$ cat src/rtl/conv_job_sequencer.sv
// Job-level controller for one convolution accelerator instance.
// Accepts a job, pulses acc_start, waits for acc_done (with timeout), then
// drains the output memory through a 2-entry skid FIFO onto a valid/ready
// result stream with a last marker.
module conv_job_sequencer #(
    parameter int unsigned DATA_W  = 32,
    parameter int unsigned ADDR_W  = 6,
    parameter int unsigned DEPTH   = 64,
    parameter int unsigned CNT_W   = 16,
    parameter int unsigned TIMEOUT = 4096
) (
    input  logic              clk,
    input  logic              rst,
    input  logic              job_valid,
    output logic              job_ready,
    output logic              acc_start,
    input  logic              acc_done,
    output logic              out_rd_en,
    output logic [ADDR_W-1:0] out_addr,
    input  logic [DATA_W-1:0] out_rd_data,
    output logic              res_valid,
    input  logic              res_ready,
    output logic [DATA_W-1:0] res_data,
    output logic              res_last,
    output logic              busy,
    output logic [CNT_W-1:0]  run_cycles,
    output logic              err_timeout
);

    typedef enum logic [2:0] {
        S_IDLE,
        S_START,
        S_RUN,
        S_ERR,
        S_DRAIN
    } state_t;

    localparam logic [ADDR_W:0]  DEPTH_C = (ADDR_W + 1)'(DEPTH);
    localparam logic [ADDR_W:0]  LAST_C  = (ADDR_W + 1)'(DEPTH - 1);
    localparam logic [CNT_W-1:0] CNT_MAX = '1;
    localparam logic [CNT_W-1:0] TO_LAST = CNT_W'(TIMEOUT - 1);

    state_t              state;
    logic [CNT_W-1:0]    run_cnt;
    logic                err_q;
    logic [ADDR_W:0]     issue_cnt;
    logic [ADDR_W-1:0]   addr_q;
    logic                rd_pend;
    logic                pend_last;
    logic                head_valid;
    logic                head_last;
    logic [DATA_W-1:0]   head_data;
    logic                tail_valid;
    logic                tail_last;
    logic [DATA_W-1:0]   tail_data;

    logic                pop;
    logic                issue;
    logic [1:0]          occ;

    // Read issue: a pop in the same cycle frees one slot, keeping
    // buffered + in-flight words at no more than two.
    always_comb begin
        pop   = head_valid && res_ready;
        occ   = {1'b0, head_valid} + {1'b0, tail_valid} + {1'b0, rd_pend};
        issue = (state == S_DRAIN) && (issue_cnt < DEPTH_C) &&
                ((occ < 2'd2) || (pop && (occ == 2'd2)));
    end

    // Output decode from registered state and FIFO head.
    always_comb begin
        job_ready   = (state == S_IDLE);
        busy        = (state != S_IDLE);
        acc_start   = (state == S_START);
        out_rd_en   = issue;
        out_addr    = issue ? issue_cnt[ADDR_W-1:0] : addr_q;
        res_valid   = head_valid;
        res_data    = head_data;
        res_last    = head_valid && head_last;
        run_cycles  = run_cnt;
        err_timeout = err_q;
    end

    // Job FSM, run counter, read pointer and skid FIFO.
    always_ff @(posedge clk) begin
        if (!rst) begin
            state      <= S_IDLE;
            run_cnt    <= '0;
            err_q      <= 1'b0;
            issue_cnt  <= '0;
            addr_q     <= '0;
            rd_pend    <= 1'b0;
            pend_last  <= 1'b0;
            head_valid <= 1'b0;
            head_last  <= 1'b0;
            head_data  <= '0;
            tail_valid <= 1'b0;
            tail_last  <= 1'b0;
            tail_data  <= '0;
        end else begin
            rd_pend   <= issue;
            pend_last <= issue && (issue_cnt == LAST_C);
            if (issue) begin
                addr_q    <= issue_cnt[ADDR_W-1:0];
                issue_cnt <= issue_cnt + (ADDR_W + 1)'(1);
            end

            // Data returning from memory goes to head if the head is free
            // (or being popped with nothing behind it), otherwise to tail.
            if (pop) begin
                if (tail_valid) begin
                    head_data  <= tail_data;
                    head_last  <= tail_last;
                    head_valid <= 1'b1;
                    if (rd_pend) begin
                        tail_data  <= out_rd_data;
                        tail_last  <= pend_last;
                        tail_valid <= 1'b1;
                    end else begin
                        tail_valid <= 1'b0;
                    end
                end else if (rd_pend) begin
                    head_data  <= out_rd_data;
                    head_last  <= pend_last;
                    head_valid <= 1'b1;
                end else begin
                    head_valid <= 1'b0;
                end
            end else if (rd_pend) begin
                if (!head_valid) begin
                    head_data  <= out_rd_data;
                    head_last  <= pend_last;
                    head_valid <= 1'b1;
                end else begin
                    tail_data  <= out_rd_data;
                    tail_last  <= pend_last;
                    tail_valid <= 1'b1;
                end
            end

            case (state)
                S_IDLE: begin
                    if (job_valid) begin
                        state     <= S_START;
                        run_cnt   <= '0;
                        err_q     <= 1'b0;
                        issue_cnt <= '0;
                    end
                end
                S_START: begin
                    state <= S_RUN;
                end
                S_RUN: begin
                    if (run_cnt != CNT_MAX) begin
                        run_cnt <= run_cnt + CNT_W'(1);
                    end
                    if (acc_done) begin
                        state <= S_DRAIN;
                    end else if (run_cnt == TO_LAST) begin
                        state <= S_ERR;
                    end
                end
                S_ERR: begin
                    err_q <= 1'b1;
                    state <= S_IDLE;
                end
                S_DRAIN: begin
                    if (pop && head_last) begin
                        state <= S_IDLE;
                    end
                end
                default: begin
                    state <= S_IDLE;
                end
            endcase
        end
    end

endmodule

$ cat config.mk
export PLATFORM = asap7
export DESIGN_NAME = conv_job_sequencer
export DESIGN_NICKNAME = d
export VERILOG_FILES = /design/src/rtl/conv_job_sequencer.sv
export SDC_FILE = /design/constraint.sdc
export NUM_CORES = 1
export LEC_CHECK = 0
export BUFFER_PORTS_ARGS = -buffer_cell BUFx2_ASAP7_75t_R
export CAP_MARGIN = 20
export CORE_ASPECT_RATIO = 1.5
export CORE_MARGIN = 0.5
export CORE_UTILIZATION = 60
export CORNER = TC
export DETAILED_ROUTE_END_ITERATION = 10
export PLACE_DENSITY = 0.95
export SETUP_SLACK_MARGIN = 2.0
export SLEW_MARGIN = 40
export SYNTH_ARGS = -nofsm -noshare
export SYNTH_HDL_FRONTEND = slang
export SYNTH_SLANG_ARGS = --single-unit
$ cat constraint.sdc
# times in ps, capacitances in fF
create_clock -name clk -period 962 [get_ports clk]
set_clock_uncertainty 20 [all_clocks]
set_input_delay 192.4 -clock clk [delete_from_list [all_inputs] [get_ports clk]]
set_output_delay 192.4 -clock clk [all_outputs]
set_load 0.5 [all_outputs]
==> Word level (Yosys, flattened, before mapping) <==
Cells that the tools add are included.
Widths: inputs -> output; s select.
{ "totals": {"regBits": 103, "word_cells": 95} }
{ "classes": {"n_addsub": 4, "order_cmp": 2, "n_eq_ne": 15, "muxes": 40, "reduce_logical": 21} }
{ "ops": {"columns": ["op", "count"], "rows": [
  ["$mux 32", 9],
  ["$mux 16", 2],
  ["$pmux 16 s2", 1],
  ["$mux 7", 3],
  ["$mux 1", 18],
  ["$add 16x1->16 const B", 1],
  ["$eq 16x12->1 const B", 1],
  ["$ne 16x16->1 const B", 1],
  ["$mux 3", 4],
  ["$pmux 3 s4", 1],
  ["$reduce_bool 2->1", 5],
  ["$reduce_and 3->1", 3],
  ["$ne 2x2->1 const B", 4],
  ["$add 7x1->7 const B", 1],
  ["$eq 7x6->1 const B", 1],
  ["$logic_and 1x1->1", 7],
  ["$lt 7x7->1 const B", 1],
  ["$eq 3x2->1 const B", 2],
  ["$mux 6", 1],
  ["$ne 2x1->1 const B", 2],
  ["$reduce_and 2->1", 2],
  ["$reduce_and 4->1", 1],
  ["$eq 3x1->1 const B", 1],
  ["$eq 3x3->1 const B", 1],
  ["other kinds (9)", 9]
]} }

==> Longest topological paths before layout <==
Gate-level depths: netlist of the first run.
{ "logic_depth": {"word_depth": 9, "mapped_depth": 8, "mapped_depth_nobuf": 6} }

==> Worst setup path after synthesis of the first run <==
No wires, ideal clock.
{ "synth_timing": {"path_kind": "input to output", "startpoint": "input res_ready", "endpoint": "output out_addr[0]", "arrival_ps": 333.9, "required_ps": 749.6, "setup_slack_ps": 415.7, "path_stages": 6, "n_path_buf": 2, "path_cell_list": "OR2x2 -> BUFx2 -> MAJx2 -> BUFx3 -> AND3x1 -> AOI21x1"} }
{ "synth_via": {"elab_chain_cells": 5} }
{ "synth_rtl": {"columns": ["element", "line", "text"], "rows": [
  ["from (decl)", "22", "input logic res_ready,"],
  ["$logic_and 1x1->1", "64", "pop = head_valid && res_ready;"],
  ["$logic_and 1x1->1", "67", "((occ < 2'd2) || (pop && (occ == 2'd2)));"],
  ["$logic_or 1x1->1", "67", null],
  ["$logic_and 1x1->1", "66", "issue = (state == S_DRAIN) && (issue_cnt < DEPTH_C) &&"],
  ["$mux 6", null, null],
  ["to (decl)", "19", "output logic [ADDR_W-1:0] out_addr,"]
]} }
Every way passes these cells.

==> Worst setup path after layout of the first run <==
{ "layout_timing": {"startpoint": "input res_ready", "endpoint": "output out_rd_en"} }
{ "layout_via": {"elab_chain_cells": 4} }
{ "layout_rtl": {"columns": ["element", "line", "text"], "rows": [
  ["$logic_and 1x1->1", "64", null],
  ["$logic_and 1x1->1", "67", null],
  ["$logic_or 1x1->1", "67", null],
  ["$logic_and 1x1->1", "66", null],
  ["to (decl)", "18", "output logic out_rd_en,"]
]} }
Every way passes these cells.

==> impl_metrics.py, run 1 <==
metrics = {
    "run_status": {
        "status": "complete, no violations",
    },
    "cells_and_area": {
        "seqCellArea_um2": 30.0,
        "syn2layout_area_growth_pct": 15.6,
        "fin_area_um2": 80.6,
        "fin_cells": 729,
        "fillers": 555,
        "multi_input_area_um2": 33.4,
        "fin_nets": 666,
        "drive_gt1_share_pct": 40.3,
        "diodes": 0,
    },
    "timing": {
        "fin_crit_ps": 664,
        "finalMaxSlewViolations": 0,
        "tns_ps": 0,
        "fmax_ghz": 1.51,
        "worstMarginPinSlew_ps": 140,
        "fin_crit_sh_pct": 69.0,
        "setup_violations": 0,
        "hold_viol_final": 0,
        "max-slew-margin-rel_pct": 56.3,
        "rsz0062_at_grt": "no",
        "whs_ps": 36.6,
    },
    "global_routing": {
        "grt_pass1_vias": 4957,
        "grt_start_max_net_pins": 67,
        "grt_pass1_wl_um": 2130,
        "grt.overflow.total": 0,
        "grt_use_total_pct": 11.6,
    },
    "min_path": {
        "hp-start": "issue_cnt[6]$_SDFF_PN0_",
        "hp-class": "flip-flop to flip-flop",
    },
    "setup_path": {
        "cp_max_fo": 35,
        "slowest_delay_ps": 65,
        "cp_slowest_cell": "OR2x2",
        "crit_path_start": "res_ready",
        "end_kind": "output pin",
        "crit_buf_inv": 3,
        "r2r_setup_slack_ps": 596,
        "cp_data_required_time_ps": 750,
        "critical_path_class": "input pin to output pin",
        "crit_path_cell_trace": "BUFx2, OR2x2, MAJx2, NAND2x1, INVx1, BUFx2",
        "worstPathArrival_ps": 451,
        "cp-start-kind": "input pin",
        "crit_path_frequent_cell": "BUFx2",
        "reg2reg_from": "run_cycles[1]$_SDFFE_PN0P_",
        "cp_top_family": "simple AND/OR/NAND/NOR gates",
    },
    "detailed_routing": {
        "viasPerCell": 7.02,
        "drt_wl_total_um": 1260,
        "vias": 5119,
        "drt_first_pass_iters": 4,
        "wl_m2_um": 445,
        "m3_wirelength_um": 670,
        "route.m4.wl_um": 101,
        "first_iter_violations": 177,
        "drtAntennaViolNets": 0,
        "wl_per_cell_um": 1.73,
        "drc_errors": 0,
    },
    "die": {
        "io_pins": 98,
        "start_util_pct": 61.5,
        "die_area_um2": 139,
        "die_w_um": 9.80,
        "die_h_um": 14.2,
        "row_count": 48,
        "core-area_um2": 113,
    },
    "pwr": {
        "ir_drop_mv": 1.00,
        "power_density_nw_per_um2": 2890,
        "power.leakage_nw": 83.3,
        "p_total_mw": 0.233,
    },
    "synth": {
        "synth_nets": 586,
        "async_flop_share_pct": 0,
        "synth_xor_area_share_pct": 0.460,
        "ys_seq_elements": 103,
        "synth_fa_ha_area_share_pct": 0.188,
        "synthCells": 549,
        "avgSynthCellArea_um2": 0.127,
        "ys_seq_area_share_pct": 43.1,
        "synth_simple_gate_area_share_pct": 19.6,
        "ys_types": 30,
        "synth_top_flop_cell": "DFFHQNx1",
        "synth_compound_area_share_pct": 27.6,
        "yosysWarnings": 1,
        "synthesis.area_um2": 69.7,
        "synth_comb_area_leader": "compound AO/OA/AOI/OAI gates",
    },
    "placed_design": {
        "io_buffer_count": 97,
        "dp_hpwl_um": 911,
        "place_inst": 712,
        "gp_congestion": 0.522,
        "place_area_um2": 78.0,
    },
    "cts": {
        "cts_setup_buffers": 0,
        "insertion_delay_ps": 66,
        "clockBufferDepth": 2,
        "cts_resized": 0,
        "clk_pin_slew_ps": 28,
        "cts.sinks": 103,
        "numCtsBuffers": 9,
        "cts_tree": "built",
        "cts_hold_buf": 0,
        "cts-root-buf": "BUFx4",
        "ctsHtreeMaxLevel": 3,
    },
    "job": {
        "max_cap_viol_count": 0,
    },
}
worst paths after layout:
check / to / depth (start not counted)
worst max-delay path: out_rd_en / 6
worst min-delay path: issue_cnt[6]$_SDFF_PN0_ / 1
worst max register to register: run_cycles[1]$_SDFFE_PN0P_ / 5
worst min register to register: issue_cnt[6]$_SDFF_PN0_ / 1
cell usage after synthesis, types with 5 or more instances:
master	number	area, µm²
BUFx2	36	2.62
NOR2x1	7	0.612
OA21x2	33	3.37
OA211x2	68	7.93
AND3x1	22	1.92
DFFHQNx1	103	30.0
AO32x1	7	0.816
OAI21x1	7	0.816
AO21x1	52	4.55
OR2x2	7	0.612
OR3x1	7	0.612
NAND2x1	71	6.21
AOI21x1	13	1.52
INVx1	70	3.06
AND2x2	13	1.14
AND4x1	9	0.919
OR5x1	5	0.583
registers in the layout, indices dropped and copies added (netlist names):
signal,flops
addr_q,6
err_timeout,1
head_last,1
issue_cnt,7
pend_last,1
rd_pend,1
res_data,32
res_valid,1
run_cycles,16
state,3
tail_data,32
tail_last,1
tail_valid,1
worst reg2reg max path: stages, from the launching register on:
cell and delay [ps]:
DFFHQNx1 65, OR5x1 67, OR5x1 59, AOI21x1 65
OR2x4 56, AO32x1 25
layout by cell type, fill, tap and decap left out, types with 3 or more instances in the layout:
master	instances
BUFx4f	4
OR5x1	5
OA211x2	68
BUFx3	3
AND3x1	22
BUFx2	99
AND2x2	13
AND4x1	9
AOI21x1	13
OA21x2	33
AO32x1	7
OR2x2	7
BUFx4	9
NOR2x1	7
INVx1	70
OR3x1	7
DFFHQNx1	103
AO21x1	52
NAND2x1	71
BUFx16f	3
OAI21x1	7
logic make-up (layout without fill, tap and decap cells):
kind of cell / Yosys count / after routing
buf+inv: 111 / 195
xor+xnor: 2 / 2
simple gates: 150 / 150
flops: 103 / 103
fa+ha+maj: 1 / 1
compound gates: 182 / 182
stage by stage:
stage / setup slack, ps / utilization [%]
finish: 298 / 71.1
global route: 289 / 71.1
CTS: 299 / 70.6
detailed placement: 300 / 68.8
global placement: 302 / 67.6
floorplan: 416 / -
cell type report:
cell class	instances	area share [%]
Multi-Input combinational cell	335	41.4
Sequential cell	103	37.3
Timing Repair Buffer	110	11.6
Inverter	70	3.80
Tap cell	96	3.47
Clock buffer	14	2.37
Clock inverter	1	0.0904
where the power goes:
part / internal, mW / switching, mW / leakage, nW / total (mW)
combinational: 0.0129 / 0.0115 / 58.1 / 0.0244
sequential: 0.129 / 0.00122 / 22.5 / 0.130
clock: 0.0384 / 0.0402 / 2.62 / 0.0786
total: 0.180 / 0.0529 / 83.3 / 0.233
metal layers:
| metal | vias up | track usage, % | share of wire (%) |
|---|---|---|---|
| M2 | 2737 | 23.9 | 35 |
| M1 | 2043 | - | - |
| M4 | 59 | 2.57 | 8.0 |
| M3 | 280 | 25.4 | 53 |
| M6 | 0 | 0 | 0 |
| M7 | - | 0 | 0 |
| M5 | 0 | 4.16 | 3.5 |
Note: power is estimated with default switching activity, not from simulation.
==> run 2: changes to the inputs <==
--- a/config.mk
+++ b/config.mk
@@ -9,10 +9,10 @@
 export CAP_MARGIN = 20
 export CORE_ASPECT_RATIO = 1.5
 export CORE_MARGIN = 0.5
-export CORE_UTILIZATION = 60
+export CORE_UTILIZATION = 51
 export CORNER = TC
 export DETAILED_ROUTE_END_ITERATION = 10
-export PLACE_DENSITY = 0.95
+export PLACE_DENSITY = 0.9
 export SETUP_SLACK_MARGIN = 2.0
 export SLEW_MARGIN = 40
 export SYNTH_ARGS = -nofsm -noshare
==> constraint.sdc (replaced) <==
# times in ps, capacitances in fF
create_clock -name clk -period 610 [get_ports clk]
set_clock_uncertainty 20 [all_clocks]
set_input_delay 122 -clock clk [delete_from_list [all_inputs] [get_ports clk]]
set_output_delay 122 -clock clk [all_outputs]
set_load 0.5 [all_outputs]
==> impl_metrics.py, run 2 (synthesis results as in run 1) <==
metrics = {
    "run_status": {
        "status": "complete, no violations",
    },
    "min_path": {
        "hp-class": "flip-flop to flip-flop",
        "hp-start": "issue_cnt[6]$_SDFF_PN0_",
        "hold_path_depth": 1,
        "hold_path_end": "issue_cnt[6]$_SDFF_PN0_",
    },
    "cts": {
        "cts_setup_buffers": 0,
        "cts.sinks": 103,
        "cts_resized": 0,
        "ctsHtreeMaxLevel": 3,
        "numCtsBuffers": 9,
        "insertion_delay_ps": 67,
        "clockBufferDepth": 2,
        "cts_hold_buf": 0,
        "clk_pin_slew_ps": 33,
        "cts_tree": "built",
        "cts-root-buf": "BUFx4",
    },
    "detailed_routing": {
        "drt_first_pass_iters": 2,
        "drc_errors": 0,
        "viasPerCell": 6.91,
        "first_iter_violations": 98,
        "vias": 5074,
        "drtAntennaViolNets": 0,
        "drt_wl_total_um": 1260,
        "wl_per_cell_um": 1.72,
    },
    "setup_path": {
        "cp_slowest_cell": "DFFHQNx1",
        "critical_path_class": "flip-flop to output pin",
        "crit_cells": 4,
        "r2r_setup_slack_ps": 241,
        "r2r_cells": 5,
        "worstPathArrival_ps": 337,
        "crit_path_cell_trace": "AND4x1, NAND2x1, INVx1, BUFx2",
        "crit_buf_inv": 2,
        "end_kind": "output pin",
        "reg2reg_from": "run_cycles[1]$_SDFFE_PN0P_",
        "cp-start-kind": "flip-flop",
        "cp_data_required_time_ps": 468,
        "cp_max_fo": 11,
        "cp_top_family": "simple AND/OR/NAND/NOR gates",
        "slowest_delay_ps": 85,
        "r2r-end": "run_cycles[1]$_SDFFE_PN0P_",
    },
    "timing": {
        "tns_ps": 0,
        "whs_ps": 36.9,
        "fmax_ghz": 2.09,
        "worstMarginPinSlew_ps": 189,
        "finalMaxSlewViolations": 0,
        "hold_viol_final": 0,
        "setup_violations": 0,
        "fin_crit_sh_pct": 78.5,
        "rsz0062_at_grt": "no",
        "max-slew-margin-rel_pct": 41.0,
        "fin_crit_ps": 479,
    },
    "pwr": {
        "ir_drop_mv": 1.74,
        "power_density_nw_per_um2": 4660,
        "power.leakage_nw": 80.5,
        "p_total_mw": 0.371,
    },
    "global_routing": {
        "grt_pass1_wl_um": 2060,
        "grt.overflow.total": 0,
        "grt_pass1_vias": 4832,
        "grt_use_total_pct": 9.63,
        "grt_start_max_net_pins": 63,
    },
    "placed_design": {
        "place_area_um2": 77.6,
        "gp_congestion": 0.530,
        "io_buffer_count": 97,
        "dp_hpwl_um": 893,
        "place_inst": 718,
    },
    "die": {
        "io_pins": 98,
        "start_util_pct": 52.2,
        "die_w_um": 10.5,
        "row_count": 52,
        "core-area_um2": 133,
        "die_area_um2": 162,
        "die_h_um": 15.3,
    },
    "cells_and_area": {
        "layout_commonest_cell": "DFFHQNx1",
        "mostFrequentLayoutCells": "103 x DFFHQNx1, 97 x BUFx2, 71 x NAND2x1, 70 x INVx1, 68 x OA211x2",
        "fin_nets": 662,
        "diodes": 0,
        "drive_gt1_share_pct": 40.0,
        "fillers": 675,
        "syn2layout_area_growth_pct": 14.3,
        "fin_area_um2": 79.7,
        "fin_cells": 734,
    },
    "job": {
        "max_cap_viol_count": 0,
    },
}
run 2: changes by cell type in the layout (fill, tap and decap cells not counted), sizes merged:
cell  delta
BUF      -7
INV      +4
run 2: final cells by class:
class	count	area (µm²)	share of cell area, %
multi-input cells	335	33.4	41.9
flip-flops and latches	103	30.0	37.7
repair buffers	106	8.03	10.1
inverters	70	3.06	3.84
well taps	104	3.03	3.81
clock buffers	11	1.56	1.96
clock inverters	5	0.539	0.677
run 2: worst max-delay path by stage:
stage / from / to / slack [ps]
after global routing: state[1]$_SDFFE_PN0P_ / out_rd_en / 116
final: state[1]$_SDFFE_PN0P_ / out_rd_en / 131
after global placement: res_ready / out_rd_en / 149
after CTS: state[1]$_SDFFE_PN0P_ / out_rd_en / 135
after detailed placement: res_ready / out_rd_en / 147
after floorplan: res_ready / out_addr[0] / 204
run 2: worst reg2reg max path, stage delays in order, from the launching register on:
cell	delay, ps
DFFHQNx1	68
OR5x1	69
OR5x1	59
AOI21x1	65
OR2x4	55
AO32x1	25
run 2: through the flow:
stage	util, %	setup slack, ps
floorplan	-	204
global placement	57.8	149
detailed placement	58.1	147
CTS	59.7	135
global route	59.7	116
finish	59.7	131
run 2: where the power goes:
| group | internal [mW] | switching (mW) |
|---|---|---|
| Combinational | 0.0192 | 0.0178 |
| Sequential | 0.203 | 0.00191 |
| Clock | 0.0555 | 0.0739 |
run 2: metal layers:
metal	track usage [%]	vias up	wire, µm
M5	3.43	0	49
M3	20.9	251	660
M6	0	0	0
M7	0	-	0
M4	2.19	64	89
M2	20.1	2723	462
M1	-	2036	-
==> run 3: changes to the inputs <==
--- a/config.mk
+++ b/config.mk
@@ -5,11 +5,12 @@
 export SDC_FILE = /design/constraint.sdc
 export NUM_CORES = 1
 export LEC_CHECK = 0
+export ABC_AREA = 1
 export BUFFER_PORTS_ARGS = -buffer_cell BUFx2_ASAP7_75t_R
 export CAP_MARGIN = 20
 export CORE_ASPECT_RATIO = 1.5
 export CORE_MARGIN = 0.5
-export CORE_UTILIZATION = 51
+export CORE_UTILIZATION = 52
 export CORNER = TC
 export DETAILED_ROUTE_END_ITERATION = 10
 export PLACE_DENSITY = 0.9
==> constraint.sdc (replaced) <==
# times in ps, capacitances in fF
create_clock -name clk -period 390 [get_ports clk]
set_clock_uncertainty 20 [all_clocks]
set_input_delay 78 -clock clk [delete_from_list [all_inputs] [get_ports clk]]
set_output_delay 78 -clock clk [all_outputs]
set_load 0.5 [all_outputs]
==> impl_metrics.py, run 3 <==
metrics = {
    "detailed_routing": {
        "drtAntennaViolNets": 0,
        "drt_first_pass_iters": 3,
        "first_iter_violations": 124,
        "drc_errors": 0,
        "drt_wl_total_um": 1400,
        "viasPerCell": 6.34,
        "wl_per_cell_um": 1.59,
        "vias": 5589,
    },
    "die": {
        "row_count": 55,
        "die_h_um": 16.1,
        "start_util_pct": 53.3,
        "die_area_um2": 179,
        "io_pins": 98,
        "die_w_um": 11.1,
        "core-area_um2": 149,
    },
    "placed_design": {
        "dp_hpwl_um": 994,
        "gp_congestion": 0.517,
        "place_area_um2": 88.0,
        "place_inst": 855,
        "io_buffer_count": 97,
    },
    "pwr": {
        "sw_frac_of_total_pct": 29.4,
        "power.leakage_nw": 90.1,
        "ir_drop_mv": 3.42,
        "power_density_nw_per_um2": 7160,
        "p_total_mw": 0.657,
        "pwr-share-comb_pct": 17.5,
        "pwr-share-seq_pct": 50.6,
        "internal-power_mw": 0.464,
        "pwr-share-clk_pct": 31.9,
        "p_sw_mw": 0.193,
    },
    "timing": {
        "hold_viol_final": 0,
        "rsz0062_at_grt": "yes",
        "max-slew-margin-rel_pct": 59.1,
        "tns_ps": 0,
        "finalMaxSlewViolations": 0,
        "fin_crit_ps": 383,
        "fmax_ghz": 2.61,
        "fin_crit_sh_pct": 98.2,
        "setup_violations": 0,
        "worstMarginPinSlew_ps": 131,
    },
    "setup_path": {
        "crit_buf_inv": 2,
        "cp_slowest_cell": "DFFHQNx1",
        "reg2reg_from": "tail_valid$_SDFFE_PN0P_",
        "cp_data_required_time_ps": 292,
        "crit_path_start": "state[0]$_SDFFE_PN0P_",
        "critical_path_class": "flip-flop to output pin",
        "cp-start-kind": "flip-flop",
        "cp_max_fo": 8,
        "cp_top_family": "simple AND/OR/NAND/NOR gates",
        "crit_path_cell_trace": "AND4x2, NAND2x2, BUFx6f, NAND2x1, OA21x2, BUFx2",
        "worstPathArrival_ps": 285,
        "slowest_delay_ps": 71,
        "end_kind": "output pin",
    },
    "synth": {
        "ys_types": 29,
        "synth_top_flop_cell": "DFFHQNx1",
        "async_flop_share_pct": 0,
        "yosys.area.top_type": "DFFHQNx1",
        "ys_seq_area_share_pct": 37.8,
        "yosysWarnings": 1,
        "yosysTopAreaCellShare_pct": 37.8,
        "ys_seq_elements": 103,
        "synthesis.area_um2": 79.5,
        "avgSynthCellArea_um2": 0.118,
        "yosysMostFrequentCell": "INVx1",
        "synthCells": 672,
        "synth_nets": 709,
        "synth_area_leaders": "DFFHQNx1 38%, OA21x2 9.0%, AOI21x1 8.5%",
        "synthTopCellsByCount": "132 x INVx1, 103 x DFFHQNx1, 77 x AO21x1, 70 x OA21x2, 58 x AOI21x1",
    },
    "run_status": {
        "status": "complete, no violations",
    },
    "cts": {
        "cts_hold_buf": 0,
        "cts_tree": "built",
        "clk_pin_slew_ps": 35,
        "cts-root-buf": "BUFx4",
        "insertion_delay_ps": 68,
        "ctsHtreeMaxLevel": 3,
        "clockBufferDepth": 2,
        "cts.sinks": 103,
        "numCtsBuffers": 9,
    },
    "cells_and_area": {
        "layout_commonest_cell": "INVx1",
        "diodes": 0,
        "fin_area_um2": 91.7,
        "fin_nets": 803,
        "fin_cells": 881,
        "mostFrequentLayoutCells": "131 x INVx1, 101 x DFFHQNx1, 96 x BUFx2, 77 x AO21x1, 70 x OA21x2",
        "syn2layout_area_growth_pct": 15.3,
        "drive_gt1_share_pct": 33.1,
    },
    "min_path": {
        "hp-class": "input pin to flip-flop",
        "hp-start": "out_rd_data[20]",
    },
    "global_routing": {
        "grt-busiest-layer": "M3",
        "grt_pass1_vias": 5367,
        "grt_start_max_net_pins": 47,
        "gr-usage-m2_pct": 20.8,
        "grt_use_total_pct": 9.94,
        "m4_usage_pct": 2.66,
        "grt.overflow.total": 0,
        "m3_usage_pct": 22.1,
        "grt_pass1_wl_um": 2370,
    },
    "job": {
        "max_cap_viol_count": 0,
    },
}
-- run 3: changes by cell type in the layout (fill, tap and decap cells not counted), sizes merged, moves of 9 or more --
cell   previous run  this run
AO21             52        77
BUF             117       134
AND3             23        12
NAND2            71        50
OA211            68         0
OAI21             7        47
AO32              9         0
NOR2              7        39
INV              75       141
AOI21            13        58
OA21             33        70
-- run 3: kinds of logic after synthesis --
family / Yosys count / synth area share (%)
compound gates: 257 / 33.9
xor+xnor: 5 / 1.01
simple gates: 129 / 15.4
buf+inv: 178 / 12.0
flops: 103 / 37.8
-- run 3: cell type report --
type	count	area, µm²
Clock inverter	5	1.02
Multi-Input combinational cell	391	40.1
Sequential cell	103	30.1
Timing Repair Buffer	123	9.68
Clock buffer	11	1.56
Tap cell	110	3.21
Fill cell	807	57.4
Inverter	138	6.14
-- run 3: what timing repair did --
action,in CTS,in global routing
resized for setup,1,3
endpoints found under the setup margin,5,6
pin swaps,1,2
setup buffers,7,3
-- run 3: per-stage QoR --
stage                     util (%)  worst slack, ps  hold slack (ps)
final                         61.5             6.91             9.03
after global routing          61.5            -4.68             5.18
after CTS                     61.3             2.16             7.94
after detailed placement      59.0             27.8             33.3
after global placement        58.9             30.4             32.5
after floorplan                  -             71.0             31.4
-- run 3: worst paths after layout --
check                               end  slack (ps)  cells after the start
max                         out_addr[2]           7                      6
min          tail_data[20]$_SDFFE_PN0P_           9                      2
max reg2reg  tail_data[25]$_SDFFE_PN0P_          37                      7
min reg2reg      tail_last$_SDFFE_PN0P_          32                      1
-- run 3: metal layers --
| layer | part of all wire [%] | wire [µm] | vias to the layer above |
|---|---|---|---|
| M7 | 0 | 0 | - |
| M6 | 0 | 0 | 0 |
| M5 | 2.5 | 35 | 0 |
| M4 | 9.4 | 132 | 52 |
| M3 | 54 | 750 | 281 |
| M2 | 34 | 480 | 2941 |
| M1 | - | - | 2315 |
-- run 3: power groups by stage --
stage	combinational (mW)	sequential (mW)	clock, mW
6_report	0.115	0.332	0.209
5_1_grt	0.121	0.333	0.220
4_1_cts	0.114	0.332	0.212
3_5_place_dp	0.111	0.347	0
3_3_place_gp	0.105	0.346	0
2_1_floorplan	0.0821	0.346	0
